[src/rtl/mem_port_arbiter.sv]
// mem_port_arbiter
//   Shares one single-port memory between the instruction-fetch port (if_*)
//   and the load/store port (d_*). The winning request is registered onto
//   the m_* port and held until m_ready, or until a bounded wait expires,
//   at which point the requester is acked with zero data and err pulses.
//   A halt request, sampled only while idle, parks the arbiter until reset.
//
// Ports
//   clk, rst          clock, asynchronous active-high reset
//   if_req/addr       fetch request (held until if_ack)
//   if_rdata/ack      fetched word, one-cycle completion pulse
//   d_req/we/be/addr/wdata   load/store request (held until d_ack)
//   d_rdata/ack       load data, one-cycle completion pulse
//   m_req/we/be/addr/wdata   registered memory request
//   m_rdata/ready     memory read data, access completes this cycle
//   hlt               core halt request
//   err               pulses with the ack of a timed-out access
//   busy, halted      status: access in flight / parked
//
// Configuration
//   ARB_RR_EN  defined: round-robin between the two sides (last_owner bit,
//              reset to fetch). Undefined: fixed data-over-fetch priority.
module mem_port_arbiter #(
  parameter int ADDR_W      = 32,
  parameter int DATA_W      = 32,
  parameter int TIMEOUT_CYC = 64
) (
  input  logic                clk,
  input  logic                rst,
  input  logic                if_req,
  input  logic [ADDR_W-1:0]   if_addr,
  output logic [DATA_W-1:0]   if_rdata,
  output logic                if_ack,
  input  logic                d_req,
  input  logic                d_we,
  input  logic [DATA_W/8-1:0] d_be,
  input  logic [ADDR_W-1:0]   d_addr,
  input  logic [DATA_W-1:0]   d_wdata,
  output logic [DATA_W-1:0]   d_rdata,
  output logic                d_ack,
  output logic                m_req,
  output logic                m_we,
  output logic [DATA_W/8-1:0] m_be,
  output logic [ADDR_W-1:0]   m_addr,
  output logic [DATA_W-1:0]   m_wdata,
  input  logic [DATA_W-1:0]   m_rdata,
  input  logic                m_ready,
  input  logic                hlt,
  output logic                err,
  output logic                busy,
  output logic                halted
);
  localparam int              BE_W     = DATA_W / 8;
  localparam logic [7:0]      CNT_LAST = 8'(TIMEOUT_CYC - 1);
  localparam logic [BE_W-1:0] BE_ALL   = '1;

  typedef enum logic [1:0] {S_IDLE, S_IF_WAIT, S_D_WAIT, S_HALTED} state_t;

  state_t            r_state, w_next;
  logic [7:0]        r_cnt;
  logic              r_m_req, r_m_we;
  logic [BE_W-1:0]   r_m_be;
  logic [ADDR_W-1:0] r_m_addr;
  logic [DATA_W-1:0] r_m_wdata, r_if_rdata, r_d_rdata;
  logic              r_if_ack, r_d_ack, r_err;

  logic w_arb, w_d_elig, w_if_elig, w_grant_d, w_grant_if;
  logic w_zero_st, w_timeout, w_done;

  // A side whose ack is high this cycle is not eligible, which inserts one
  // dead cycle between back-to-back transactions from the same side.
  assign w_arb     = (r_state == S_IDLE) & ~hlt;
  assign w_d_elig  = d_req & ~r_d_ack;
  assign w_if_elig = if_req & ~r_if_ack;
  assign w_zero_st = d_we & (d_be == '0);
  assign w_timeout = (r_cnt == CNT_LAST) & ~m_ready;
  assign w_done    = m_ready | w_timeout;

`ifdef ARB_RR_EN
  logic r_last_d;  // 1: data side was served most recently

  assign w_grant_d = w_arb & w_d_elig & (~w_if_elig | ~r_last_d);

  always_ff @(posedge clk or posedge rst) begin
    if (rst)             r_last_d <= 1'b0;
    else if (w_grant_d)  r_last_d <= 1'b1;
    else if (w_grant_if) r_last_d <= 1'b0;
  end
`else
  assign w_grant_d = w_arb & w_d_elig;
`endif

  assign w_grant_if = w_arb & w_if_elig & ~w_grant_d;

  // State register
  always_ff @(posedge clk or posedge rst) begin
    if (rst) r_state <= S_IDLE;
    else     r_state <= w_next;
  end

  // Next-state logic
  always_comb begin
    w_next = r_state;
    case (r_state)
      S_IDLE: begin
        if (hlt)                          w_next = S_HALTED;
        else if (w_grant_d && !w_zero_st) w_next = S_D_WAIT;
        else if (w_grant_if)              w_next = S_IF_WAIT;
      end
      S_IF_WAIT, S_D_WAIT: if (w_done) w_next = S_IDLE;
      default: w_next = S_HALTED;
    endcase
  end

  // Status outputs
  always_comb begin
    busy   = (r_state == S_IF_WAIT) || (r_state == S_D_WAIT);
    halted = (r_state == S_HALTED);
  end

  // Memory port, read data, ack/err pulses and wait counter
  always_ff @(posedge clk or posedge rst) begin
    if (rst) begin
      r_cnt      <= '0;
      r_m_req    <= 1'b0;
      r_m_we     <= 1'b0;
      r_m_be     <= '0;
      r_m_addr   <= '0;
      r_m_wdata  <= '0;
      r_if_rdata <= '0;
      r_d_rdata  <= '0;
      r_if_ack   <= 1'b0;
      r_d_ack    <= 1'b0;
      r_err      <= 1'b0;
    end else begin
      r_if_ack <= 1'b0;
      r_d_ack  <= 1'b0;
      r_err    <= 1'b0;
      case (r_state)
        S_IDLE: begin
          r_cnt <= '0;
          if (w_grant_d) begin
            // A store with no lanes enabled completes without a memory access.
            if (w_zero_st) begin
              r_d_ack <= 1'b1;
            end else begin
              r_m_req   <= 1'b1;
              r_m_we    <= d_we;
              r_m_be    <= d_be;
              r_m_addr  <= d_addr;
              r_m_wdata <= d_wdata;
            end
          end else if (w_grant_if) begin
            r_m_req  <= 1'b1;
            r_m_we   <= 1'b0;
            r_m_be   <= BE_ALL;
            r_m_addr <= if_addr;
          end
        end
        S_IF_WAIT, S_D_WAIT: begin
          if (w_done) begin
            // Completion wins over timeout if ready arrives on the last cycle.
            r_m_req <= 1'b0;
            r_cnt   <= '0;
            r_err   <= ~m_ready;
            if (r_state == S_IF_WAIT) begin
              r_if_ack   <= 1'b1;
              r_if_rdata <= m_ready ? m_rdata : '0;
            end else begin
              r_d_ack   <= 1'b1;
              r_d_rdata <= m_ready ? m_rdata : '0;
            end
          end else begin
            r_cnt <= r_cnt + 8'd1;
          end
        end
        default: ;
      endcase
    end
  end

  assign m_req    = r_m_req;
  assign m_we     = r_m_we;
  assign m_be     = r_m_be;
  assign m_addr   = r_m_addr;
  assign m_wdata  = r_m_wdata;
  assign if_rdata = r_if_rdata;
  assign if_ack   = r_if_ack;
  assign d_rdata  = r_d_rdata;
  assign d_ack    = r_d_ack;
  assign err      = r_err;

endmodule

[config.mk]
export PLATFORM = ihp-sg13g2
export DESIGN_NAME = mem_port_arbiter
export DESIGN_NICKNAME = d
export VERILOG_FILES = /design/src/rtl/mem_port_arbiter.sv
export SDC_FILE = /design/constraint.sdc
export NUM_CORES = 1
export LEC_CHECK = 0
export BUFFER_PORTS_ARGS = -buffer_cell sg13g2_buf_4
export CAP_MARGIN = 20
export CORE_UTILIZATION = 50
export CTS_BUF_LIST = sg13g2_buf_2
export DETAILED_ROUTE_END_ITERATION = 7
export MAX_ROUTING_LAYER = Metal4
export PLACE_DENSITY = 0.9
export SLEW_MARGIN = 20
export SYNTH_ARGS = -nofsm -noshare
export SYNTH_HDL_FRONTEND = slang
export SYNTH_SLANG_ARGS = --single-unit
[constraint.sdc]
create_clock -name clk -period 10 [get_ports clk]
set_clock_uncertainty 0.15 [all_clocks]
set_input_delay 1 -clock clk [delete_from_list [all_inputs] [get_ports clk]]
set_output_delay 1 -clock clk [all_outputs]
set_load 0.01 [all_outputs]
* Word-level counts from Yosys, hierarchy flattened
Index checks and enable logic that the tools add are counted.
** Cells by class
- $add $sub $neg :: 1
- Bitwise logic cells :: 16
- Reduce and logical (&&, ||, !) cells :: 14
- Equal/unequal tests :: 9
- Muxes and demuxes :: 32
** Operator list (count)
- 32-bit two-way mux :: 4
- 1-bit two-way mux :: 16
- 8-bit one-hot mux with 2 select lines :: 1
- 4-bit two-way mux :: 3
- 3-bit AND reduction :: 4
- 8-bit by 1-bit adder with 8-bit output, second input constant :: 1
- 1-bit bitwise AND :: 8
- 8-bit by 6-bit == test with 1-bit output, second input constant :: 1
- 2-bit two-way mux :: 4
- 8-bit two-way mux :: 1
- 1-bit inverter :: 7
- 3-bit inequality test, second input constant :: 2
- 2-bit == test, second input constant :: 2
- 4-bit zero test :: 1
- 2-bit inequality test, second input constant :: 2
- 4-bit by 3-bit inequality test with 1-bit output, second input constant :: 1
- 1-bit one-hot mux with 2 select lines :: 2
- 2-bit one-hot mux with 2 select lines :: 1
- 4-bit AND reduction :: 1
- 2-bit nonzero test :: 2
- 2-bit by 1-bit == test with 1-bit output, second input constant :: 1
- 2-bit zero test :: 1
- 2-bit AND reduction :: 1
- 2-bit OR reduction :: 1
- other kinds (4) :: 4
** Storage, ports and cells
- Logic and storage cells :: 84
- Input port bits :: 139
- Output and inout port bits :: 139
- Bits in registers :: 147

* Logic depth before layout (Yosys ltp)
Gate-level depths: netlist of run 1.
- Depth after elaboration :: 9
- Mapped depth :: 8
- Gate-level depth less buffers :: 5

* Worst setup path before layout of run 1
OpenSTA, ideal clock, no wires.
- Kind :: input to register
- Start :: input d_req
- End :: register r_m_addr[10] (netlist: m_addr[10])
- Path slack :: 7989 ps
- Setup time :: 122 ps
- Cell stages on the path :: 7
- Data arrival time :: 1739 ps
- Path buffers :: 3
- Required time :: 9728 ps
- Cells stage by stage :: nor2b_1 > and2_1 > buf_8 > a21o_1 > buf_4 > buf_8 > mux2_1
** Between the ends
- Word-level cells in the longest chain between the ends :: 6
- Elaborated cells between the ends (all ways) :: 8
- Those cells by class :: eq/ne (1); mux (1); bitwise (4); reduce/logical (2)
** Ends and longest elaborated chain
- from (decl) :: line 34 : input logic d_req,
- 1-bit bitwise AND (*) :: line 73 : assign w_d_elig = d_req & ~r_d_ack;
- 1-bit bitwise AND (*) :: line 90 : assign w_grant_d = w_arb & w_d_elig;
- 1-bit inverter :: line 93 : assign w_grant_if = w_arb & w_if_elig & ~w_grant_d;
- 1-bit bitwise AND :: line 93
- 2-bit nonzero test (no line)
- 3-bit AND reduction (no line)
- to (signal assigned) :: line 150 : r_m_addr <= d_addr;
- to (signal assigned) :: line 157 : r_m_addr <= if_addr;
- to (decl) :: line 63 : logic [ADDR_W-1:0] r_m_addr;
Mark *: on every way between the ends. The rest lies on a longest branch, timed or not.
A chain may end at the register's enable or synchronous reset.

* Final worst setup path of run 1
- Start :: input d_be[2]
- End :: register r_m_wdata[4] (netlist: m_wdata[4])
** Between the ends
- Word-level cells in the longest chain between the ends :: 4
** Ends and longest elaborated chain
- from (decl) :: line 36 : input logic [DATA_W/8-1:0] d_be,
- 4-bit zero test :: line 75 : assign w_zero_st = d_we & (d_be == '0);
- 1-bit bitwise AND :: line 75
- 1-bit inverter (no line)
- 3-bit AND reduction (no line)
- to (signal assigned) :: line 151 : r_m_wdata <= d_wdata;
- to (decl) :: line 64 : logic [DATA_W-1:0] r_m_wdata, r_if_rdata, r_d_rdata;
Every way passes these cells.

==> results of run 1 <==
-- cells in the mapped netlist (3+ instances only) --
cell type | count | area (µm²)
a21oi_2 | 4 | 58.1
a22oi_1 | 6 | 65.1
and2_1 | 3 | 27.2
buf_1 | 17 | 123
buf_2 | 5 | 45.4
buf_4 | 6 | 87.1
buf_8 | 11 | 259
dfrbpq_1 | 147 | 7200
inv_1 | 83 | 452
mux2_1 | 97 | 1760
nand2_1 | 8 | 58.1
nand3_1 | 70 | 635
nor2_1 | 7 | 50.8
nor2b_1 | 4 | 36.3
nor3_1 | 9 | 81.6
o21ai_1 | 71 | 644
xnor2_1 | 3 | 43.5
-- layout by cell type (no fill, tap or decap) --
cell,count
xnor2_1,3
a221oi_1,1
nand2_1,8
xor2_1,2
nand2b_1,1
nor3_2,1
a21oi_2,4
and3_1,2
nor2b_1,4
inv_1,96
mux2_1,97
and4_1,1
o21ai_1,71
nand3_1,70
buf_2,49
buf_4,277
nor2_1,7
a21oi_1,1
a22oi_1,6
buf_1,66
nor3_1,9
nand4_1,2
dfrbpq_1,147
and2_1,3
or2_1,2
a21o_1,2
or4_1,1
nor4_1,1
-- path summary, 6_finish.rpt --
path | endpoint | from | depth (start not counted)
max | m_wdata[4] | d_be[2] | 8
min | m_be[0] | m_be[0] | 2
max reg2reg | if_rdata[0] | r_cnt[2] | 7
min reg2reg | m_be[0] | m_be[0] | 2
max in group asynchronous | m_wdata[20] | rst | 7
min in group asynchronous | d_rdata[27] | rst | 2
-- through the flow --
step                total power, mW  utilization (%)
floorplan                      1.57                -
global placement               1.97             68.1
detailed placement             1.99             68.1
CTS                            2.23             70.3
global route                   2.32             70.3
finish                         2.22             70.3
-- registers in the layout, summed over array words and instances, names as in the netlist --
register / count
d_ack: 1
if_ack: 1
r_cnt: 8
m_we: 1
if_rdata: 32
d_rdata: 32
m_wdata: 32
m_be: 4
r_state: 2
m_req: 1
err: 1
m_addr: 32
-- power by group through the flow --
stage          combinational [mW]  clock [mW]  sequential (mW)
6_report                    0.720       0.246             1.25
5_1_grt                     0.775       0.276             1.27
4_1_cts                     0.728       0.248             1.26
3_5_place_dp                0.726           0             1.27
3_3_place_gp                0.710           0             1.26
2_1_floorplan               0.280           0             1.29
-- cell type report --
| cell class | count | area [µm²] | area share [%] |
|---|---|---|---|
| flip-flops and latches | 147 | 7200 | 44.1 |
| clock inverters | 13 | 70.8 | 0.433 |
| inverters | 83 | 452 | 2.77 |
| repair buffers | 343 | 4500 | 27.5 |
| multi-input cells | 299 | 3670 | 22.5 |
| clock buffers | 49 | 445 | 2.72 |
-- per-layer routing --
metal / share of wire (%) / wire [µm] / track usage, % / vias up
Metal2: 53 / 14500 / 25.6 / 2365
Metal3: 45 / 12400 / 16.4 / 124
Metal5: 0 / 0 / - / -
Metal1: - / - / - / 2741
Metal4: 2.0 / 557 / 0 / 0
-- worst max-delay path, stage by stage --
cell and delay [ps]:
buf_4 60, nor3_1 110, nand3_1 260, nand2_1 250, buf_1 250, buf_1 230
buf_1 230, mux2_1 210
-- logic make-up (layout without fill, tap and decap cells) --
kind of cell	after synthesis	in the layout	share of synthesized area (%)
buffers and inverters	122	488	8.17
DFF	147	147	60.8
xor gates and xnor gates	5	5	0.613
AOI/OAI and AO/OA	85	85	6.90
and+or+nand+nor	112	112	8.61
muxes	97	97	14.9
==> flow_metrics.env, run 1 <==
export IMPL_maxCapViolCount=0
export IMPL_drt_iter0_markers=336
export IMPL_reg2reg_slack_ps=8000
export IMPL_diodes=0
export IMPL_n_fill_cell=994
export IMPL_finalSetupTns_ps=0
export IMPL_layout_setup_ws_ps=7560
export IMPL_ir_drop_mv=1.93
export IMPL_ys_flop_type="dfrbpq_1"
export IMPL_violations="max-fanout violations"
export IMPL_p_sw_share_pct=24.8
export IMPL_cp_max_fo=8
export IMPL_syn_area_mm2=0.0118
export IMPL_drv_fanout=1
export IMPL_initial_core_util_pct=51.0
export IMPL_cts_resized_gates=0
export IMPL_vias=5230
export IMPL_clkTransAtPathRegs_ps=60
export IMPL_start_kind="input port"
export IMPL_whs_ps=154
export IMPL_grt_pass1_vias=5586
export IMPL_p_seq_share_pct=56.5
export IMPL_grt_max_degree=17
export IMPL_power_density_mw_per_mm2=136
export IMPL_fin_crit_sh_pct=24.4
export IMPL_placed_cells=872
export IMPL_syn_num_nets=707
export IMPL_grt_pass1_wl_um=41400
export IMPL_n_tap_cell=0
export IMPL_cellLeakagePower_nw=576
export IMPL_wl_per_cell_um=29.3
export IMPL_ys_seq_area_share_pct=60.8
export IMPL_cts_tree="done"
export IMPL_drt_wl_total_um=27400
export IMPL_cts_buffers=49
export IMPL_min_period_ps=2440
export IMPL_netlist_instances=568
export IMPL_place_congestion=0.739
export IMPL_antenna_found_initial=0
export IMPL_std_cell_rows=40
export IMPL_outcome="finished, violations left"
export IMPL_ctsHoldBuffers=0
export IMPL_synth_cell_types=29
export IMPL_cp_end_kind="register"
export IMPL_io_pin_count=278
export IMPL_placed_area_mm2=0.0158
export IMPL_vias_per_cell=5.60
export IMPL_dp_slack_ps=7110
export IMPL_hold_class="reg2reg"
export IMPL_finalNetCount=1062
export IMPL_ctsLongestPathBuffers=3
export IMPL_instances_no_fill=934
export IMPL_cts_root_buf="buf_2"
export IMPL_critical_path_required_ps=10150
export IMPL_die_w_um=189
export IMPL_cts_sinks=147
export IMPL_clk_latency_ps=420
export IMPL_ant_nets=0
export IMPL_hold_violations=0
export IMPL_dieArea_mm2=0.0357
export IMPL_h_tree_depth=5
export IMPL_fin_area_mm2=0.0163
export IMPL_dp_hpwl_um=22500
export IMPL_max_freq_mhz=409
export IMPL_relSlewSlack_pct=89.5
export IMPL_drive_above_1_share_pct=35.4
export IMPL_dr_pass1_iters=4
export IMPL_clockPowerShare_pct=11.1
export IMPL_grt_overflow_total=0
export IMPL_die_h_um=189
export IMPL_core_mm2=0.0232
export IMPL_worst_slew_pin_slew_ps=262
export IMPL_post_cts_setup_buffers=0
export IMPL_final_max_slew_viol_count=0
export IMPL_syn_area_per_cell_um2=20.8
export IMPL_crit_type="in2reg"
export IMPL_port_buffers=277
export IMPL_grt_usage_pct=14.2
export IMPL_finalSetupViolCount=0
export IMPL_syn2layout_area_growth_pct=38.0
export IMPL_cp_arrival_ps=2600
export IMPL_rsz0062_at_grt="no"
export IMPL_p_switching_uw=550
export IMPL_ys_ff_latch=147
export IMPL_p_comb_share_pct=32.4
export IMPL_yosys_warnings=1
export IMPL_drc=0
export IMPL_intPower_mw=1.67
(Power assumes the default switching activity.)
==> run 2: changes to the inputs <==
--- a/config.mk
+++ b/config.mk
@@ -5,6 +5,7 @@
 export SDC_FILE = /design/constraint.sdc
 export NUM_CORES = 1
 export LEC_CHECK = 0
+export ABC_AREA = 1
 export BUFFER_PORTS_ARGS = -buffer_cell sg13g2_buf_4
 export CAP_MARGIN = 20
 export CORE_UTILIZATION = 50
==> constraint.sdc (replaced) <==
create_clock -name clk -period 2.3 [get_ports clk]
set_clock_uncertainty 0.15 [all_clocks]
set_input_delay 0.23 -clock clk [delete_from_list [all_inputs] [get_ports clk]]
set_output_delay 0.23 -clock clk [all_outputs]
set_load 0.01 [all_outputs]
==> flow_metrics.env, run 2 <==
export IMPL_placed_cells=945
export IMPL_min_period_ps=2160
export IMPL_initial_core_util_pct=50.7
export IMPL_synthSimpleGateAreaFrac_pct=21.9
export IMPL_synthMostInstantiatedCell="dfrbpq_1"
export IMPL_multi_input_area_mm2=0.00389
export IMPL_cellLeakagePower_nw=486
export IMPL_yosys_warnings=1
export IMPL_n_fill_cell=775
export IMPL_ys_ff_latch=147
export IMPL_slowest_stage="dlygate4sd3_1"
export IMPL_relSlewSlack_pct=89.1
export IMPL_n_tap_cell=0
export IMPL_instances_no_fill=1150
export IMPL_outcome="finished, violations left"
export IMPL_muxShareOfSynthArea_pct=4.96
export IMPL_core_mm2=0.0231
export IMPL_rsz0062_at_grt="no"
export IMPL_yosys_area_top_type="dfrbpq_1"
export IMPL_layout_setup_ws_ps=140
export IMPL_syn_num_nets=771
export IMPL_crit_top_cell="buf_1"
export IMPL_netlist_instances=632
export IMPL_ys_flop_type="dfrbpq_1"
export IMPL_clkTransAtPathRegs_ps=70
export IMPL_crit_type="in2reg"
export IMPL_clk_latency_ps=440
export IMPL_maxCapViolCount=0
export IMPL_finalSetupTns_ps=0
export IMPL_grt_pass1_vias=6746
export IMPL_wl_per_cell_um=31.8
export IMPL_ys_seq_area_share_pct=61.6
export IMPL_drv_fanout=1
export IMPL_routed_wl_metal4_um=3670
export IMPL_io_pin_count=278
export IMPL_violations="max-fanout violations"
export IMPL_hold_class="in2reg"
export IMPL_synth_common_cells="dfrbpq_1, nand2_1, nand3_1"
export IMPL_path_cells="dlygate4sd3_1, buf_4, nor2_2, nand2_2, nor2_2, buf_1, buf_1, buf_1, buf_2, nand2b_1, o21ai_1, dlygate4sd3_1, a21oi_1"
export IMPL_cp_arrival_ps=2320
export IMPL_hold_depth=5
export IMPL_antenna_found_initial=0
export IMPL_syn_area_per_cell_um2=18.5
export IMPL_synth_comb_area_leader="simple AND/OR/NAND/NOR gates"
export IMPL_start_kind="input port"
export IMPL_ant_nets=0
export IMPL_max_freq_mhz=463
export IMPL_cts_tree="done"
export IMPL_hold_violations=0
export IMPL_power_density_mw_per_mm2=536
export IMPL_cp_end_kind="register"
export IMPL_grt_pass1_wl_um=53800
export IMPL_post_cts_setup_buffers=0
export IMPL_dr_pass1_iters=4
export IMPL_r2r_cells=11
export IMPL_dp_hpwl_um=23200
export IMPL_die_h_um=188
export IMPL_wl_metal3_um=12300
export IMPL_drt_wl_total_um=36500
export IMPL_final_util_pct=80.9
export IMPL_finalNetCount=1278
export IMPL_ctsLongestPathBuffers=3
export IMPL_h_tree_depth=5
export IMPL_vias=6800
export IMPL_cts_root_buf="buf_2"
export IMPL_slowest_delay_ps=400
export IMPL_grt_overflow_total=0
export IMPL_die_w_um=188
export IMPL_final_common_cell="buf_4"
export IMPL_drive_above_1_share_pct=31.5
export IMPL_place_congestion=0.705
export IMPL_drc=0
export IMPL_dp_slack_ps=541
export IMPL_vias_per_cell=5.91
export IMPL_worst_slew_pin_slew_ps=272
export IMPL_diodes=0
export IMPL_wl_metal2_um=20500
export IMPL_whs_ps=112
export IMPL_grt_max_degree=17
export IMPL_finalSetupViolCount=0
export IMPL_syn_area_mm2=0.0117
export IMPL_synth_cell_types=24
export IMPL_cts_buffers=49
export IMPL_cp_max_fo=8
export IMPL_yosys_area_top_type_share_pct=61.6
export IMPL_port_buffers=277
export IMPL_fin_crit_sh_pct=93.9
export IMPL_synth_compound_area_share_pct=6.06
export IMPL_drt_iter0_markers=672
export IMPL_std_cell_rows=40
export IMPL_final_cell_mix="buf_4, dfrbpq_1, dlygate4sd3_1, nand2_1, buf_1"
export IMPL_ir_drop_mv=12.4
export IMPL_synth_xor_area_share_pct=0.372
export IMPL_critical_path_required_ps=2460
export IMPL_final_max_slew_viol_count=0
export IMPL_syn2layout_area_growth_pct=59.6
export IMPL_cts_sinks=147
export IMPL_seqCellArea_mm2=0.00720
export IMPL_dieArea_mm2=0.0353
export IMPL_synth_area_leaders="dfrbpq_1, nand2_1, nand3_1, mux2_1, nor2_1"
export IMPL_grt_usage_pct=19.0
-- run 2: changes by cell type after synthesis, moves of 34 or more --
cell     delta
a21oi_1    +34
inv_1      -61
mux2_1     -65
nand2_1   +114
nor2_1     +41
o21ai_1    -35
-- run 2: repair_timing --
item | in CTS | in global routing
setup endpoints to repair | 0 | 2
endpoints found under the hold margin | 139 | 1
hold buffers | 142 | 1
resized for setup | 0 | 1
-- run 2: worst paths after layout --
| path | start | endpoint | slack, ps |
|---|---|---|---|
| setup / recovery | hlt | m_addr[20] | 140 |
| hold / removal | if_req | m_we | 110 |
| setup reg to reg | r_state[1] | m_addr[20] | 140 |
| hold reg to reg | if_rdata[3] | if_rdata[3] | 150 |
| max in group asynchronous | rst | d_rdata[29] | 1000 |
| min in group asynchronous | rst | m_addr[5] | 440 |
-- run 2: area by class of cell --
type                    count  share of cell area, %
repair buffers            496                   37.0
clock inverters            13                  0.379
clock buffers              49                   2.38
flip-flops and latches    147                   38.6
inverters                  24                  0.749
multi-input cells         421                   20.9
-- run 2: through the flow --
| stage | instance area, µm² | power (mW) |
|---|---|---|
| 2_1_floorplan | 11700 | 6.70 |
| 3_3_place_gp | 15800 | 8.46 |
| 3_5_place_dp | 15800 | 8.56 |
| 4_1_cts | 18600 | 9.83 |
| 5_1_grt | 18700 | 10.4 |
| 6_report | 18700 | 10.0 |
-- run 2: cells by family (layout without fill, tap and decap cells) --
| group | count (synthesis) | in the layout |
|---|---|---|
| AO/OA/AOI/OAI | 77 | 77 |
| XOR/XNOR | 3 | 3 |
| buffers and inverters | 64 | 582 |
| flip-flops | 147 | 147 |
| multiplexers | 32 | 32 |
| AND/OR/NAND/NOR | 309 | 309 |
-- run 2: routing by layer --
layer | global-route usage, % | share of wire (%) | up-vias
Metal1 | - | - | 3216
Metal3 | 15.7 | 34 | 369
Metal2 | 38.8 | 56 | 3215
Metal5 | - | 0 | -
Metal4 | 3.42 | 10 | 0
-- run 2: report_power, final --
group	switching (mW)	internal [mW]
sequential	0.487	4.98
combinational	1.55	1.87
clock	0.674	0.437
-- run 2: worst max-delay path: cells and delay by family --
family | cells | cell delay (ps)
AND/OR/NAND/NOR | 4 | 360
buffers and inverters | 7 | 1600
AO/OA/AOI/OAI | 2 | 120
==> run 3: changes to the inputs <==
--- a/config.mk
+++ b/config.mk
@@ -5,13 +5,11 @@
 export SDC_FILE = /design/constraint.sdc
 export NUM_CORES = 1
 export LEC_CHECK = 0
-export ABC_AREA = 1
 export BUFFER_PORTS_ARGS = -buffer_cell sg13g2_buf_4
 export CAP_MARGIN = 20
 export CORE_UTILIZATION = 50
 export CTS_BUF_LIST = sg13g2_buf_2
 export DETAILED_ROUTE_END_ITERATION = 7
-export MAX_ROUTING_LAYER = Metal4
 export PLACE_DENSITY = 0.9
 export SLEW_MARGIN = 20
 export SYNTH_ARGS = -nofsm -noshare
==> flow_metrics.env, run 3 (same netlist as run 1, synthesis figures left out) <==
export IMPL_cts_buffers=49
export IMPL_r2r_start="r_state[1]"
export IMPL_hold_violations=0
export IMPL_relSlewSlack_pct=88.0
export IMPL_vias=6586
export IMPL_slowest_delay_ps=430
export IMPL_outcome="finished, violations left"
export IMPL_cts_tree="done"
export IMPL_diodes=0
export IMPL_dp_hpwl_um=22300
export IMPL_ctsLongestPathBuffers=3
export IMPL_worst_path_stages=9
export IMPL_power_density_mw_per_mm2=544
export IMPL_io_pin_count=278
export IMPL_hold_class="reg2reg"
export IMPL_grt_pass1_wl_um=55400
export IMPL_port_buffers=277
export IMPL_rsz0062_at_grt="no"
export IMPL_drv_fanout=1
export IMPL_max_freq_mhz=442
export IMPL_cp_buffers_inverters=5
export IMPL_instances_no_fill=1081
export IMPL_dieArea_mm2=0.0357
export IMPL_maxCapViolCount=0
export IMPL_syn2layout_area_growth_pct=57.9
export IMPL_startpoint="hlt"
export IMPL_cts_sinks=147
export IMPL_worst_slew_pin_slew_ps=302
export IMPL_start_kind="input port"
export IMPL_drt_iter0_markers=633
export IMPL_ant_nets=0
export IMPL_grt_overflow_total=0
export IMPL_die_h_um=189
export IMPL_post_cts_setup_buffers=0
export IMPL_h_tree_depth=5
export IMPL_std_cell_rows=40
export IMPL_drc=0
export IMPL_r2r_cells=7
export IMPL_place_congestion=0.590
export IMPL_cp_max_fo=8
export IMPL_die_w_um=189
export IMPL_hold_depth=2
export IMPL_grt_max_degree=17
export IMPL_drive_above_1_share_pct=30.9
export IMPL_cp_end_kind="register"
export IMPL_placed_cells=878
export IMPL_vias_per_cell=6.09
export IMPL_initial_core_util_pct=51.0
export IMPL_grt_usage_pct=14.1
export IMPL_n_tap_cell=0
export IMPL_crit_type="in2reg"
export IMPL_ir_drop_mv=6.95
export IMPL_grt_pass1_vias=6587
export IMPL_cts_root_buf="buf_2"
export IMPL_cellLeakagePower_nw=505
export IMPL_clkTransAtPathRegs_ps=80
export IMPL_final_cell_mix="buf_4, dfrbpq_1, dlygate4sd3_1, mux2_1, inv_1"
export IMPL_min_period_ps=2260
export IMPL_final_max_slew_viol_count=0
export IMPL_wl_per_cell_um=35.2
export IMPL_drt_wl_total_um=38000
export IMPL_antenna_found_initial=0
export IMPL_cp_arrival_ps=2420
export IMPL_core_mm2=0.0232
export IMPL_fin_crit_sh_pct=98.3
export IMPL_finalSetupTns_ps=0
export IMPL_final_common_cell="buf_4"
export IMPL_clk_latency_ps=430
export IMPL_critical_path_required_ps=2460
export IMPL_path_cells="dlygate4sd3_1, buf_4, nor3_2, and2_1, buf_1, buf_1, mux2_1, dlygate4sd3_1, mux2_1"
export IMPL_dr_pass1_iters=5
export IMPL_critPathTopFamily="buffers and inverters"
export IMPL_min_from="if_rdata[12]"
export IMPL_finalSetupViolCount=0
export IMPL_slowest_stage="dlygate4sd3_1"
export IMPL_violations="max-fanout violations"
export IMPL_finalNetCount=1209
==> run 3: changes by cell type in the layout (fill, tap and decap cells not counted), moves of 3 or more <==
| cell | delta |
|---|---|
| a21oi_2 | +4 |
| nor3_1 | +7 |
| and2_1 | +3 |
| buf_1 | -4 |
| nor2_2 | -3 |
| a21oi_1 | -34 |
| inv_1 | +61 |
| nand2_2 | -26 |
| nand2b_1 | -32 |
| nor2_1 | -41 |
| nand2_1 | -114 |
| mux2_1 | +65 |
| o21ai_1 | +35 |
==> run 3: final cells by class <==
type / instances / area [µm²]
flip-flops and latches: 147 / 7200
repair buffers: 490 / 6850
fillers: 706 / 4540
multi-input cells: 299 / 3670
inverters: 83 / 454
clock buffers: 49 / 445
clock inverters: 13 / 70.8
==> run 3: routing by layer <==
| layer | GRT usage (%) | wire length [µm] | vias to the layer above |
|---|---|---|---|
| Metal5 | 0 | 13 | - |
| Metal1 | - | - | 3042 |
| Metal2 | 38.8 | 20500 | 3188 |
| Metal4 | 1.57 | 2770 | 2 |
| Metal3 | 18.7 | 14700 | 354 |
==> run 3: through the flow <==
step | hold WS, ps | power [mW] | setup WS, ps | cell area, µm² | util, %
3_5_place_dp | 133 | 8.67 | 592 | 15900 | 68.3
4_1_cts | 7.05 | 9.92 | 252 | 18700 | 80.4
5_1_grt | 142 | 10.6 | 16.3 | 18700 | 80.5
2_1_floorplan | 138 | 6.82 | 433 | 11800 | -
3_3_place_gp | 128 | 8.58 | 622 | 15900 | 68.3
6_report | 160 | 10.2 | 39.4 | 18700 | 80.5
==> run 3: path summary, 6_finish.rpt <==
| path | to | slack [ps] |
|---|---|---|
| setup / recovery | m_addr[24] | 40 |
| hold / removal | if_rdata[12] | 160 |
| setup reg to reg | m_addr[24] | 70 |
| hold reg to reg | if_rdata[12] | 160 |
| max in group asynchronous | m_addr[25] | 980 |
| min in group asynchronous | r_cnt[1] | 420 |
==> run 3: tightest hold or removal path: stages (launching register included) <==
cell	delay, ps
dfrbpq_1	180
inv_1	30
o21ai_1	60
==> run 3: what timing repair did <==
action / CTS / global route
hold endpoints to repair: 139 / 2
gates resized for setup: 0 / 0
hold buffers: 140 / 1
==> run 3: power breakdown <==
| group | internal (mW) | switching (mW) |
|---|---|---|
| combinational | 1.99 | 1.53 |
| sequential | 5.00 | 0.498 |
| clock | 0.438 | 0.706 |
| total | 7.44 | 2.74 |
